**src/rtl/rs_pkg.sv**
```systemverilog
// Shared definitions for the reservation-station cluster: FU opcodes,
// the issue-scheduler state encoding and the reserved "no producer" tag.
package rs_pkg;

    localparam logic [2:0] OP_ADD = 3'd0;
    localparam logic [2:0] OP_SUB = 3'd1;
    localparam logic [2:0] OP_AND = 3'd2;
    localparam logic [2:0] OP_OR  = 3'd3;
    localparam logic [2:0] OP_XOR = 3'd4;
    localparam logic [2:0] OP_SLL = 3'd5;
    localparam logic [2:0] OP_SRL = 3'd6;
    localparam logic [2:0] OP_SLT = 3'd7;

    localparam int TAG_NONE = 0;

    typedef enum logic [1:0] {
        IDLE  = 2'd0,
        EXEC  = 2'd1,
        BCAST = 2'd2
    } state_t;

endpackage

```
**src/rtl/rr_arbiter.sv**
```systemverilog
// Combinational round-robin picker: searches upward from ptr+1 with
// wrap-around and returns the one-hot grant plus the winner index.
module rr_arbiter #(
    parameter  int N     = 4,
    localparam int IDX_W = $clog2(N)
) (
    input  logic [N-1:0]     req,
    input  logic [IDX_W-1:0] ptr,
    output logic [N-1:0]     gnt,
    output logic [IDX_W-1:0] win
);

    logic             found;
    logic [IDX_W-1:0] idx;

    // NOTE: every output gets a default first so this block can never infer a latch.
    always_comb begin
        gnt   = '0;
        win   = '0;
        found = 1'b0;
        idx   = '0;
        for (int i = 1; i <= N; i++) begin
            idx = IDX_W'((int'(ptr) + i) % N);
            if (!found && req[idx]) begin
                found    = 1'b1;
                gnt[idx] = 1'b1;
                win      = idx;
            end
        end
    end

endmodule

```
**src/rtl/rs_issue_scheduler.sv**
```systemverilog
// Issue scheduler for one shared multi-cycle arithmetic FU: round-robin issue
// from ready RS entries, LAT-cycle execution, then a held CDB request.
module rs_issue_scheduler
    import rs_pkg::*;
#(
    parameter int N        = 4,
    parameter int TAG_W    = 4,
    parameter int TAG_BASE = 1,
    parameter int LAT      = 2
) (
    input  logic              clk,
    input  logic              rst_n,
    input  logic [N-1:0]      rdy,
    input  logic [3*N-1:0]    op_in,
    input  logic [32*N-1:0]   vj_in,
    input  logic [32*N-1:0]   vk_in,
    output logic [N-1:0]      grant,
    output logic [N-1:0]      done,
    output logic              cdb_req,
    input  logic              cdb_gnt,
    output logic [TAG_W-1:0]  cdb_tag,
    output logic [31:0]       cdb_data,
    output logic              busy
);

    localparam int IDX_W = $clog2(N);

    state_t           state;
    logic [IDX_W-1:0] ptr;
    logic [IDX_W-1:0] owner;
    logic [IDX_W-1:0] win;
    logic [3:0]       cnt;
    logic [2:0]       op_q;
    logic [31:0]      vj_q;
    logic [31:0]      vk_q;
    logic [31:0]      result;
    logic [N-1:0]     arb_gnt;

    rr_arbiter #(.N(N)) u_arb (
        .req (rdy),
        .ptr (ptr),
        .gnt (arb_gnt),
        .win (win)
    );

    assign grant   = (state == IDLE) ? arb_gnt : '0;
    assign cdb_req = (state == BCAST);
    assign busy    = (state != IDLE);

    // The result is only accepted while a request is actually up.
    always_comb begin
        done = '0;
        if (state == BCAST && cdb_gnt)
            done[owner] = 1'b1;
    end

    always_comb begin
        result = '0;
        case (op_q)
            OP_ADD:  result = vj_q + vk_q;
            OP_SUB:  result = vj_q - vk_q;
            OP_AND:  result = vj_q & vk_q;
            OP_OR:   result = vj_q | vk_q;
            OP_XOR:  result = vj_q ^ vk_q;
            OP_SLL:  result = vj_q << vk_q[4:0];
            OP_SRL:  result = vj_q >> vk_q[4:0];
            OP_SLT:  result = {31'b0, $signed(vj_q) < $signed(vk_q)};
            default: result = '0;
        endcase
    end

    // NOTE: state is updated with non-blocking assignments only, so every branch sees pre-edge values.
    always_ff @(posedge clk) begin
        if (!rst_n) begin
            state    <= IDLE;
            ptr      <= IDX_W'(N - 1);
            owner    <= '0;
            cnt      <= '0;
            op_q     <= OP_ADD;
            vj_q     <= '0;
            vk_q     <= '0;
            cdb_tag  <= TAG_W'(TAG_NONE);
            cdb_data <= '0;
        end else begin
            case (state)
                IDLE: begin
                    if (|rdy) begin
                        op_q  <= op_in[3*win +: 3];
                        vj_q  <= vj_in[32*win +: 32];
                        vk_q  <= vk_in[32*win +: 32];
                        owner <= win;
                        cnt   <= 4'(LAT);
                        state <= EXEC;
                    end
                end
                EXEC: begin
                    if (cnt == 4'd1) begin
                        cdb_data <= result;
                        cdb_tag  <= TAG_W'(TAG_BASE + int'(owner));
                        cnt      <= '0;
                        state    <= BCAST;
                    end else begin
                        cnt <= cnt - 4'd1;
                    end
                end
                BCAST: begin
                    // Pointer advances only on acceptance, so a stalled winner keeps its turn.
                    if (cdb_gnt) begin
                        ptr   <= owner;
                        state <= IDLE;
                    end
                end
                default: state <= IDLE;
            endcase
        end
    end

endmodule
```
**config.mk**
```make
export PLATFORM = ihp-sg13g2
export DESIGN_NAME = rs_issue_scheduler
export DESIGN_NICKNAME = d
export VERILOG_FILES = /design/src/rtl/rs_pkg.sv /design/src/rtl/rr_arbiter.sv /design/src/rtl/rs_issue_scheduler.sv
export SDC_FILE = /design/constraint.sdc
export NUM_CORES = 1
export LEC_CHECK = 0
export BUFFER_PORTS_ARGS = -buffer_cell sg13g2_buf_4
export CAP_MARGIN = 40
export CORE_MARGIN = 20
export CORE_UTILIZATION = 45
export DETAILED_ROUTE_END_ITERATION = 8
export PLACE_DENSITY = 0.69
export SYNTH_ARGS = -nofsm -noshare
export SYNTH_HDL_FRONTEND = slang
export SYNTH_SLANG_ARGS = --single-unit
```
**constraint.sdc**
```tcl
create_clock -name clk -period 2.1 [get_ports clk]
set_input_delay 0.42 -clock clk [delete_from_list [all_inputs] [get_ports clk]]
set_output_delay 0.42 -clock clk [all_outputs]
set_load 0.005 [all_outputs]
```
# == Word level (Yosys, flattened, before mapping) ==
# Index checks and enable logic that the tools add are counted.
# classes
add_sub_neg,8
n_mul,1
order_cmp,11
n_eq_ne,13
shift,5
muxes,39
bitwise_logic,6
n_reduce_logical,22
# ops
operator,count
32-bit one-hot mux with 8 select lines,1
128-bit by 8-bit indexed part select with 32-bit output,2
32-bit adder,1
32-bit bitwise AND,1
32-bit < comparator,1
4-bit 2-to-1 mux,8
32-bit bitwise OR,1
32-bit by 5-bit << shifter with 32-bit output,1
32-bit by 5-bit >> shifter with 32-bit output,1
32-bit subtractor,1
32-bit bitwise XOR,1
2-bit by 3-bit < comparator with 1-bit output (second input constant),5
2-bit 2-to-1 mux,7
3-bit equality test (second input constant),4
1-bit 2-to-1 mux,12
4-bit bitwise OR,3
12-bit by 5-bit indexed part select with 3-bit output,1
1-bit demux with 2-bit select,5
2-bit by 1-bit greater-or-equal comparator with 1-bit output (second input constant),5
1-bit logical AND,9
1-bit binary-select mux with 2-bit select,4
4-bit one-hot mux with 2 select lines,1
2-bit AND reduction,4
3-bit by 2-bit equality test with 1-bit output (second input constant),2
other kinds (18),24
# word_totals
register_bits,113
inputBits,275
out_inout_bits,46
elab_cells,114

# == Depth between registers and ports, before layout ==
# Gate-level depths: netlist of run 1.
# logic_depth
depth_word,15
depth_mapped,18
mapped_depth_nobuf,13

# == Cells and area by module ==
# From an unflattened synthesis of run 1, not the netlist that was laid out.
# hier_totals
hier_cells,1946
area_unflattened_um2,24920.0
# modules_own_cells
mod,instances,cells_each,area_per_inst_um2,seq_area_each_um2
rs_issue_scheduler,1,1909,24589.8,5486.7
rr_arbiter,1,37,330.2,0.0

# == Worst setup path before layout of run 1 ==
# Ideal clock, no wire load.
# synth_path
path_type,register to register
startpoint,register vj_q[12]
endpoint,register cdb_data[31]
setup_time_ps,119
t_arrival_ps,2146
t_required_ps,1981
path_slack_ps,-165
stages_incl_launch_ff,17
path_buffers,3
synth_period_minus_slack_ps,2265
cell_sequence,dfrbpq_1 -> buf_16 -> xor2_1 -> and2_1 -> buf_8 -> nand3_1 -> nor4_2 -> a221oi_1 -> nor3_1 -> nor4_1 -> nor4_1 -> or3_1 -> buf_8 -> mux2_1 -> o21ai_1 -> a21oi_2 -> a21o_1
# synth_between
elab_chain_len,2
elab_cells_between_ends,5
cone_classes,add/sub: 2; shift: 2; mux: 1
# synth_lines
item,line_no,text
"start, declared",rs_issue_scheduler.sv:34,logic [31:0] vj_q;
"start signal, assigned",rs_issue_scheduler.sv:89,vj_q <= vj_in[32*win +: 32];
"32-bit subtractor, or another cell as far along",rs_issue_scheduler.sv:61,OP_SUB: result = vj_q - vk_q;
32-bit one-hot mux with 8 select lines (*),rs_issue_scheduler.sv:59,case (op_q)
"end signal, assigned",rs_issue_scheduler.sv:98,cdb_data <= result;
"end, declared",rs_issue_scheduler.sv:22,"output logic [31:0] cdb_data,"
# Every way passes the cells marked *; elsewhere a longest branch is shown, timed or not.
# A chain may end at the register's enable or synchronous reset.

# == Worst setup path in the final report of run 1 ==
# layout_path
startpoint,register vj_q[1]
endpoint,register cdb_data[31]
# Same word-level chain as after synthesis.

==> metrics.md, run 1 <==
| Metric | Value |
|---|---|
| Final Critical Period | 2.36 ns |
| Clock power share | 19.2% |
| Post-synth top area share | 21.9% |
| Drt drc | 0 |
| Placed Area | 31900 um^2 |
| Port Buffer Count | roughly 320 |
| RSZ-0062 raised after global routing | true |
| Cell Pwr Density | approximately 280 nW/um^2 |
| Yosys warnings | 1 |
| Max Cap Viol | 0 |
| #FFs+latches synth | roughly 110 |
| Final Hold Vio Count | 0 |
| Setup Viol. Count Final | 19 |
| Overflow after GRT | 0 |
| Die width | roughly 280 um |
| Post-synth top area cell | dfrbpq_1 |
| Predominant post-synthesis flop cell | dfrbpq_1 |
| GRT Total Usage | 13.5% |
| WL Metal4 | roughly 6000 um |
| Max Clock Skew | 0.00761 ns |
| CTS max path bufs | 2 |
| Max Slew Vio Count | 0 |
| Max-fanout violation count | 1 |
| Violated checks | fanout limit, setup timing |
| Metal3 routed WL | roughly 41000 um |
| Vias in the first global route | around 16000 |
| Starting Density | between 40% and 50% |
| Design internal power | approximately 6.3 mW |
| Post-synthesis instance total | around 1900 |
| Crit path DAT | ~2.6 ns |
| CP Class | register to register |
| Most frequent cells in the layout | 422 x buf_1, 333 x buf_4, 232 x o21ai_1 |
| Global-route wire length before repair | around 120000 um |
| Mapped Area | about 25000 um^2 |
| Inserted Diodes | 0 |
| Maximum VDD drop | approximately 0.0071 V |
| Final Hold Slack | approximately 0.29 ns |
| NetSw | between 3 and 4 mW |
| Post-Route WL | ~80000 um |
| Vias/cell | 6.35 |
| Placer Congestion | 0.683 |
| Die Height | between 200 and 300 um |
| Initial DRT Pass Iterations | 5 |
| Mean post-synth cell area | between 10 and 15 um^2 |
| Worst skew pair latency | slightly above 0.3 ns |
| Logic pwr share | between 40% and 50% |
| Critical Path RT | between 2 and 2.5 ns |
| Net Sw Frac | 33.5% |
| Clk slew on worst S/H paths | around 0.030 ns |
| Pleak | about 1500 nW |
| DRT Metal2 WL | approximately 34000 um |
| Sequential cell area fraction in the yosys report | between 20% and 30% |
| Seq. cell area | 5520 um^2 |
| DP HPWL | between 60000 and 70000 um |
| Startpoint Class | register |
| Final setup margin | -0.262 ns |
| P&R area growth vs syn | 33.9% |
| Distinct cell type count after synthesis | 42 |
| CTS tree | built |
| Area of the multi-input gates | roughly 17000 um^2 |
| Row cnt | between 60 and 70 |
| Root buffer cell | buf_8 |
| CTS Buf Count | 17 |
| Worst Setup End Kind | register |
| Most common cell after layout, fill and taps aside | buf_1 |
| Fin nets | between 2000 and 3000 |
| Fraction of layout cells with a size suffix above 1 | 19.9% |
| Clk sinks | roughly 110 |
| Crit Path Max Fanout | 5 |
| Post-DR wirelength/cell | 31.0 um |
| Core area | between 50000 and 60000 um^2 |
| Total Power | 9.47 mW |
| Synth area leaders | dfrbpq_1 22%, mux4_1 11%, mux2_1 9.2% |
| Die footprint | roughly 76000 um^2 |
| Iter 0 DRT Violations | about 1300 |
| CTS H-tree lvls | 4 |
| Fmax | around 0.42 GHz |
| Final non-filler cell area | approximately 34000 um^2 |
| Fill cells | 2952 |
| Post-route ant nets | 0 |
| # Taps | 0 |
| Slew margin rel. | about four fifths |
| Run status | complete, but fails checks |
| # hold bufs at CTS | 0 |
| Io pins | 321 |
| Reg power frac | between 30% and 40% |
| Part of the cycle the worst path needs | 112% |
| Routed vias | 16634 |
| Pin count of the biggest net entering global routing | 17 |
| HP Class | input port to register |
| Slew at the pin closest to its max-slew limit | between 0.4 and 0.5 ns |
| Antenna violations before repair | 0 |
==> power groups by stage <==
stage | Clock [mW] | Sequential (mW) | Combinational (mW)
after global routing | 1.91 | 3.25 | 4.69
after detailed placement | 0 | 3.25 | 4.05
after global placement | 0 | 3.24 | 3.99
final | 1.82 | 3.23 | 4.42
after CTS | 1.84 | 3.23 | 4.18
after floorplan | 0 | 3.16 | 2.71
==> cell usage after synthesis (37+ instances only) <==
cell	instances
a21oi_1	147
a221oi_1	53
a22oi_1	62
and2_1	78
buf_1	196
dfrbpq_1	112
inv_1	75
mux2_1	127
mux4_1	74
nand2_1	151
nor2_1	236
nor2b_1	40
nor3_1	37
o21ai_1	232
==> worst paths after layout <==
| kind | slack, ns | from | cells after the start | to |
|---|---|---|---|---|
| min | 0.29 | rst_n | 3 | cdb_data[25] |
| max | -0.26 | vj_q[1] | 16 | cdb_data[31] |
| min reg2reg | 0.31 | cdb_tag[0] | 2 | cdb_tag[0] |
| max reg2reg | -0.26 | vj_q[1] | 16 | cdb_data[31] |
==> state kept, by name, summed over array words and instances (netlist names) <==
register / cells
cdb_data: 32
vj_q: 32
vk_q: 32
cnt: 4
cdb_tag: 3
op_q: 3
owner: 2
ptr: 2
state: 2
==> per-layer routing <==
metal   part of all wire (%)  track usage, %  vias up
Metal1                     -               -     8143
Metal2                    41            28.3     7607
Metal3                    51            24.8      853
Metal4                   7.4            1.10       31
Metal5                  0.43           0.108        -
==> critical path, cell delays in order (launching register included) <==
cell and delay [ns]:
dfrbpq_2 0.22, buf_8 0.09, nor2_2 0.03, o21ai_1 0.22, a21oi_2 0.12, o21ai_1 0.18, a221oi_1 0.13, buf_2 0.14
nor3_2 0.16, nor4_2 0.10, buf_1 0.09, nor4_2 0.08, or3_1 0.17, mux2_1 0.19, o21ai_1 0.14, a21oi_2 0.08
a21o_1 0.11
==> area by class of cell <==
class                   count  share of cell area, %
clock buffers              17                   2.23
inverters                  77                   1.26
multi-input cells        1467                   51.3
flip-flops and latches    112                   16.4
tie cells                 113                   2.44
repair buffers            835                   26.3
==> repair_timing <==
item                       CTS  global route
pin swaps                   77            85
setup buffers               36            30
setup endpoints to repair   30            30
resized for setup           71            68
==> kinds of logic after synthesis <==
kind of cell	count (synthesis)	synth area share (%)
simple gates	681	22.5
compound gates	517	20.6
buf+inv	316	10.6
mux	201	20.4
flops	112	21.9
xor+xnor	68	3.93
other cells	2	0.0579
==> stage by stage <==
stage,cells,setup TNS (ns),setup WS [ns],util (%)
floorplan,2008,-0.0726,-0.0726,-
global placement,2550,-2.95,-0.258,58.7
detailed placement,2550,-5.20,-0.346,58.7
CTS,2602,-1.52,-0.262,61.1
global route,2621,-5.42,-0.432,61.8
finish,2621,-2.41,-0.262,61.8
Note: power is estimated with default switching activity, not from simulation.
==> inputs of run 2 (changes only) <==
RECOVER_POWER = 25   (was unset)
==> metrics.md, run 2 (synthesis results as in run 1) <==
| Metric | Value |
|---|---|
| Run status | complete, but fails checks |
| Fin nets | 2898 (unchanged) |
| Setup Viol. Count Final | 18 (-1) |
| Reg2Reg Depth | 16 (unchanged) |
| Final Critical Period | 2.38 ns (+0.0185 ns) |
| Max Slew Vio Count | 0 (unchanged) |
| Row cnt | 61 (unchanged) |
| Overflow after GRT | 0 (unchanged) |
| Iter 0 DRT Violations | 1363 (+3.0%) |
| Io pins | 321 (unchanged) |
| Initial DRT Pass Iterations | 5 (unchanged) |
| Inserted Diodes | 0 (unchanged) |
| WHS Endpoint | cdb_tag[0] |
| Starting Density | 46.2% (unchanged) |
| Hold Path Depth | 2 (-1) |
| Cell Pwr Density | 282 nW/um^2 (about the same) |
| CTS tree | built |
| Biggest regs | cdb_data x32, vj_q x32, vk_q x32 |
| Max-fanout violation count | 1 (unchanged) |
| Crit Path Max Fanout | 5 (unchanged) |
| Reg2Reg Setup Slack | -0.28 ns (-0.02 ns) |
| Clk sinks | 112 (unchanged) |
| # Taps | 0 (unchanged) |
| Fmax | 0.420 GHz (-0.78%) |
| Slew margin rel. | 80.7% (+0.65 points) |
| Max Cap Viol | 0 (unchanged) |
| Pleak | 1520 nW (-0.26%) |
| Worst skew pair latency | 0.31 ns (about the same) |
| Most common cell after layout, fill and taps aside | buf_1 |
| Post-route ant nets | 0 (unchanged) |
| Final Hold Vio Count | 0 (unchanged) |
| Final Util | 61.8% (about the same) |
| Worst Setup End Kind | register |
| DP HPWL | 68800 um (unchanged) |
| Die footprint | 76200 um^2 (unchanged) |
| Maximum VDD drop | 0.00707 V (+0.22%) |
| Die width | 276 um (unchanged) |
| Root buffer cell | buf_8 |
| Core area | 54300 um^2 (unchanged) |
| CP Class | register to register |
| RSZ-0062 raised after global routing | true |
| Critical Path RT | 2.30 ns (about the same) |
| Port Buffer Count | 319 (unchanged) |
| Part of the cycle the worst path needs | 113% (+0.88 points) |
| Routed vias | 16575 (-0.35%) |
| Final setup margin | -0.280 ns (-0.0185 ns) |
| Startpoint Class | register |
| Fraction of layout cells with a size suffix above 1 | 18.7% (-1.1 points) |
| Global-route wire length before repair | 118000 um (unchanged) |
| Pin count of the biggest net entering global routing | 17 (unchanged) |
| Vias/cell | 6.32 (-0.35%) |
| Crit path DAT | 2.58 ns (+0.02 ns) |
| Post-Route WL | 81000 um (-0.13%) |
| Vias in the first global route | 16476 (unchanged) |
| Placer Congestion | 0.683 (unchanged) |
| Antenna violations before repair | 0 (unchanged) |
| CTS max path bufs | 2 (unchanged) |
| Final Hold Slack | 0.305 ns (+0.0176 ns) |
| Reg-to-Reg End | cdb_data[31] |
| Post-DR wirelength/cell | 30.9 um (-0.13%) |
| CTS Buf Count | 17 (unchanged) |
| RR Startpoint | vj_q[1] |
| Violated checks | fanout limit, setup timing |
| Most frequent cells in the layout | 426 x buf_1, 304 x buf_4, 232 x o21ai_1 |
| Drt drc | 0 (unchanged) |
| HP Class | register to register |
| GRT Total Usage | 13.5% (unchanged) |
| Fill cells | 2954 (+0.068%) |
| P&R area growth vs syn | 33.8% (about the same) |
| CTS H-tree lvls | 4 (unchanged) |
| Hold Startpoint | cdb_tag[0] |
| Die Height | 276 um (unchanged) |
| Clk slew on worst S/H paths | 0.03 ns (about the same) |
| Slew at the pin closest to its max-slew limit | 0.483 ns (-0.0163 ns) |
| Max Clock Skew | 0.00830 ns (+0.000691 ns) |
## run 2: final cells by class
type | instances | area (um^2) | share of cell area (%)
multi-input cells | 1467 | 17200 | 51.3
repair buffers | 835 | 8830 | 26.3
flip-flops and latches | 112 | 5520 | 16.4
tie cells | 113 | 820 | 2.44
clock buffers | 17 | 749 | 2.23
inverters | 77 | 425 | 1.26
## run 2: critical path, stage by stage, from the launching register on
cell and delay, ns:
dfrbpq_2 0.22, buf_8 0.09, nor2_2 0.03, o21ai_1 0.23, a21oi_2 0.12, o21ai_1 0.18, a221oi_1 0.13, buf_2 0.14
nor3_2 0.16, nor4_2 0.10, buf_1 0.09, nor4_2 0.08, or3_1 0.18, mux2_1 0.19, o21ai_1 0.14, a21oi_2 0.08
a21o_1 0.11
## run 2: worst max path at each step
stage          depth (start not counted)      from      endpoint
2_1_floorplan                         16  vj_q[12]  cdb_data[31]
3_3_place_gp                          13   vk_q[0]  cdb_data[27]
3_5_place_dp                          13   vk_q[0]  cdb_data[27]
4_1_cts                               14  vk_q[16]  cdb_data[31]
5_1_grt                               16   vk_q[4]  cdb_data[27]
6_report                              16   vj_q[1]  cdb_data[31]
## run 2: per-stage QoR
step           power [mW]  TNS (ns)  instance area [um^2]  setup WS, ns  cells
2_1_floorplan        5.87   -0.0726                 25900       -0.0726   2008
3_3_place_gp         7.23     -2.95                 31900        -0.258   2550
3_5_place_dp         7.30     -5.20                 31900        -0.346   2550
4_1_cts              9.24     -1.52                 33200        -0.262   2602
5_1_grt              9.84     -5.42                 33600        -0.432   2621
6_report             9.47     -2.52                 33600        -0.280   2621
## run 2: metal layers
metal	share of wire [%]	track usage, %	wire length [um]
Metal5	0.40	0.108	324
Metal4	7.3	1.10	5890
Metal3	51	24.8	41000
Metal2	42	28.3	33800
## run 2: power by group
| part | internal, mW | switching [mW] | total, mW |
|---|---|---|---|
| Combinational | 2.04 | 2.38 | 4.42 |
| Sequential | 3.11 | 0.119 | 3.23 |
| Clock | 1.14 | 0.675 | 1.82 |
| Total | 6.30 | 3.17 | 9.47 |
## run 2: repair_timing
| item | CTS | global route |
|---|---|---|
| hold endpoints to repair | 0 | 0 |
| hold buffers | 0 | 0 |
| pin swaps | 77 | 85 |
| setup buffers | 36 | 30 |
| setup endpoints to repair | 30 | 30 |
| gates resized for setup | 71 | 68 |
==> inputs of run 3 (changes only) <==
PLACE_DENSITY = 0.66   (was 0.69)
clock period = 2.7 ns   (was 2.1 ns; I/O delays follow)
==> metrics.md, run 3 (synthesis results as in run 1) <==
| Metric | Value |
|---|---|
| Run status | complete, but fails checks |
| Violated checks | fanout limit |
| Row cnt | 61 (unchanged) |
| Worst skew pair latency | 0.31 ns (about the same) |
| Fraction of layout cells with a size suffix above 1 | 14.2% (-4.5 points) |
| Most common cell after layout, fill and taps aside | buf_4 |
| Global-route wire length before repair | 112000 um (-5.5%) |
| Biggest regs | cdb_data x32, vj_q x32, vk_q x32 |
| Pin count of the biggest net entering global routing | 17 (unchanged) |
| Setup Viol. Count Final | 0 (-18) |
| Fmax | 0.393 GHz (-6.5%) |
| Die Height | 276 um (unchanged) |
| Slew at the pin closest to its max-slew limit | 0.510 ns (+0.0267 ns) |
| Pleak | 1650 nW (+8.8%) |
| Starting Density | 46.2% (unchanged) |
| Critical Path RT | 2.90 ns (+0.60 ns) |
| Most frequent cells in the layout | 284 x buf_4, 236 x nor2_1, 232 x o21ai_1 |
| Overflow after GRT | 0 (unchanged) |
| Final setup margin | 0.153 ns (+0.433 ns) |
| Iter 0 DRT Violations | 1231 (-9.7%) |
| Die footprint | 76200 um^2 (unchanged) |
| Vias/cell | 6.54 (+3.4%) |
| Routed vias | 15170 (-8.5%) |
| Post-Route WL | 75200 um (-7.3%) |
| DRT Metal2 WL | 31000 um (-8.2%) |
| # Taps | 0 (unchanged) |
| GRT Total Usage | 12.7% (-0.79 points) |
| Seq. cell area | 5490 um^2 (-0.53%) |
| Critical Path Sink | cdb_data[31] |
| P&R area growth vs syn | 22.2% |
| RSZ-0062 raised after global routing | false |
| Slew margin rel. | 79.7% (-1.1 points) |
| CTS max path bufs | 2 (unchanged) |
| Initial DRT Pass Iterations | 5 (unchanged) |
| # hold bufs at CTS | 0 (unchanged) |
| Max Clock Skew | 0.0128 ns (+0.00445 ns) |
| Max Cap Viol | 0 (unchanged) |
| Antenna violations before repair | 0 (unchanged) |
| Crit path DAT | 2.75 ns (+0.17 ns) |
| Vias in the first global route | 15572 (-5.5%) |
| Reg2Reg Depth | 14 (-2) |
| Worst Setup End Kind | register |
| Part of the cycle the worst path needs | 94.3% (-19 points) |
| Hold Startpoint | cdb_tag[2] |
| Max Slew Vio Count | 0 (unchanged) |
| Final Hold Vio Count | 0 (unchanged) |
| CP Class | register to register |
| Startpoint Class | register |
| Root buffer cell | buf_8 |
| CTS H-tree lvls | 4 (unchanged) |
| Fill cells | 3130 (+6.0%) |
| Placer Congestion | 0.663 (-2.9%) |
| WL Metal4 | 4850 um (-18%) |
| DP HPWL | 64700 um (-6.0%) |
| Port Buffer Count | 319 (unchanged) |
| Post-DR wirelength/cell | 32.4 um (+4.7%) |
| Max-fanout violation count | 1 (unchanged) |
| Metal3 routed WL | 38800 um (-5.3%) |
| Final TNS setup | 0 ns (+2.52 ns) |
| Cell Pwr Density | 222 nW/um^2 (-21%) |
| Maximum VDD drop | 0.00910 V (+29%) |
| Fin nets | 2598 (-10%) |
| Inserted Diodes | 0 (unchanged) |
| HP Class | register to register |
| Reg-to-Reg End | cdb_data[31] |
| Place WS | 0.127 ns (+0.473 ns) |
| Core area | 54300 um^2 (unchanged) |
| Final Critical Period | 2.55 ns (+0.167 ns) |
| RR Startpoint | vk_q[10] |
| Area of the multi-input gates | 16900 um^2 (-1.7%) |
| Final Util | 56.4% (-5.4 points) |
| CTS Buf Count | 17 (unchanged) |
| Reg2Reg Setup Slack | 0.15 ns (+0.43 ns) |
| Hold Path Depth | 2 (unchanged) |
| Die width | 276 um (unchanged) |
| Crit path from | vk_q[10] |
| Clk slew on worst S/H paths | 0.03 ns (about the same) |
| Post-route ant nets | 0 (unchanged) |
| Drt drc | 0 (unchanged) |
| CTS tree | built |
| Io pins | 321 (unchanged) |
| Crit Path Max Fanout | 6 (+1) |
| Clk sinks | 112 (unchanged) |
[run 3: changes by cell type in the layout (fill, tap and decap cells not counted), sizes merged]
| cell | delta |
|---|---|
| buf | -308 |
| dlygate4sd2 | +8 |
[run 3: cell type report]
class                           instances  share of cell area, %
Tie cell                              113                   2.68
Timing Repair Buffer                  535                   20.3
Inverter                               77                   1.38
Multi-Input combinational cell       1467                   55.3
Clock buffer                           17                   2.44
Sequential cell                       112                   17.9
[run 3: metrics by stage]
| stage | hold WS [ns] | std cells | area, um^2 | total power, mW |
|---|---|---|---|---|
| after floorplan | 0.284 | 2008 | 25900 | 4.56 |
| after global routing | 0.328 | 2321 | 30700 | 7.11 |
| after CTS | 0.312 | 2318 | 30600 | 6.75 |
| after detailed placement | 0.303 | 2301 | 29900 | 5.33 |
| after global placement | 0.298 | 2301 | 29900 | 5.29 |
| final | 0.297 | 2321 | 30700 | 6.79 |
[run 3: power breakdown]
| group | switching [mW] | internal, mW |
|---|---|---|
| registers | 0.115 | 2.41 |
| clock network | 0.512 | 0.889 |
| logic | 1.57 | 1.30 |
[run 3: worst min-delay path by stage]
stage                      end  slack [ns]
global placement    cdb_tag[2]        0.30
global route        cdb_tag[0]        0.33
finish              cdb_tag[2]        0.30
detailed placement  cdb_tag[2]        0.30
floorplan           cdb_tag[2]        0.28
CTS                 cdb_tag[2]        0.31
[run 3: repair_timing]
item,CTS,global route
setup buffers,0,3
gates resized for setup,0,1
endpoints found under the setup margin,0,7
[run 3: layer usage]
layer,global-route usage [%],vias to the layer above,share of wire [%]
Metal1,-,7534,-
Metal3,24.1,745,52
Metal4,0.780,46,6.5
Metal2,26.0,6845,41
Metal5,0,-,0.55
[run 3: critical path: stages, from the launching register on]
cell	delay (ns)
dfrbpq_1	0.20
xnor2_1	0.24
nor4_2	0.20
nand3_1	0.12
nor4_2	0.18
a221oi_1	0.14
buf_8	0.12
nor3_1	0.18
nor4_1	0.13
nor4_1	0.19
or3_1	0.25
mux2_1	0.20
o21ai_1	0.11
a21oi_2	0.07
a21o_1	0.11
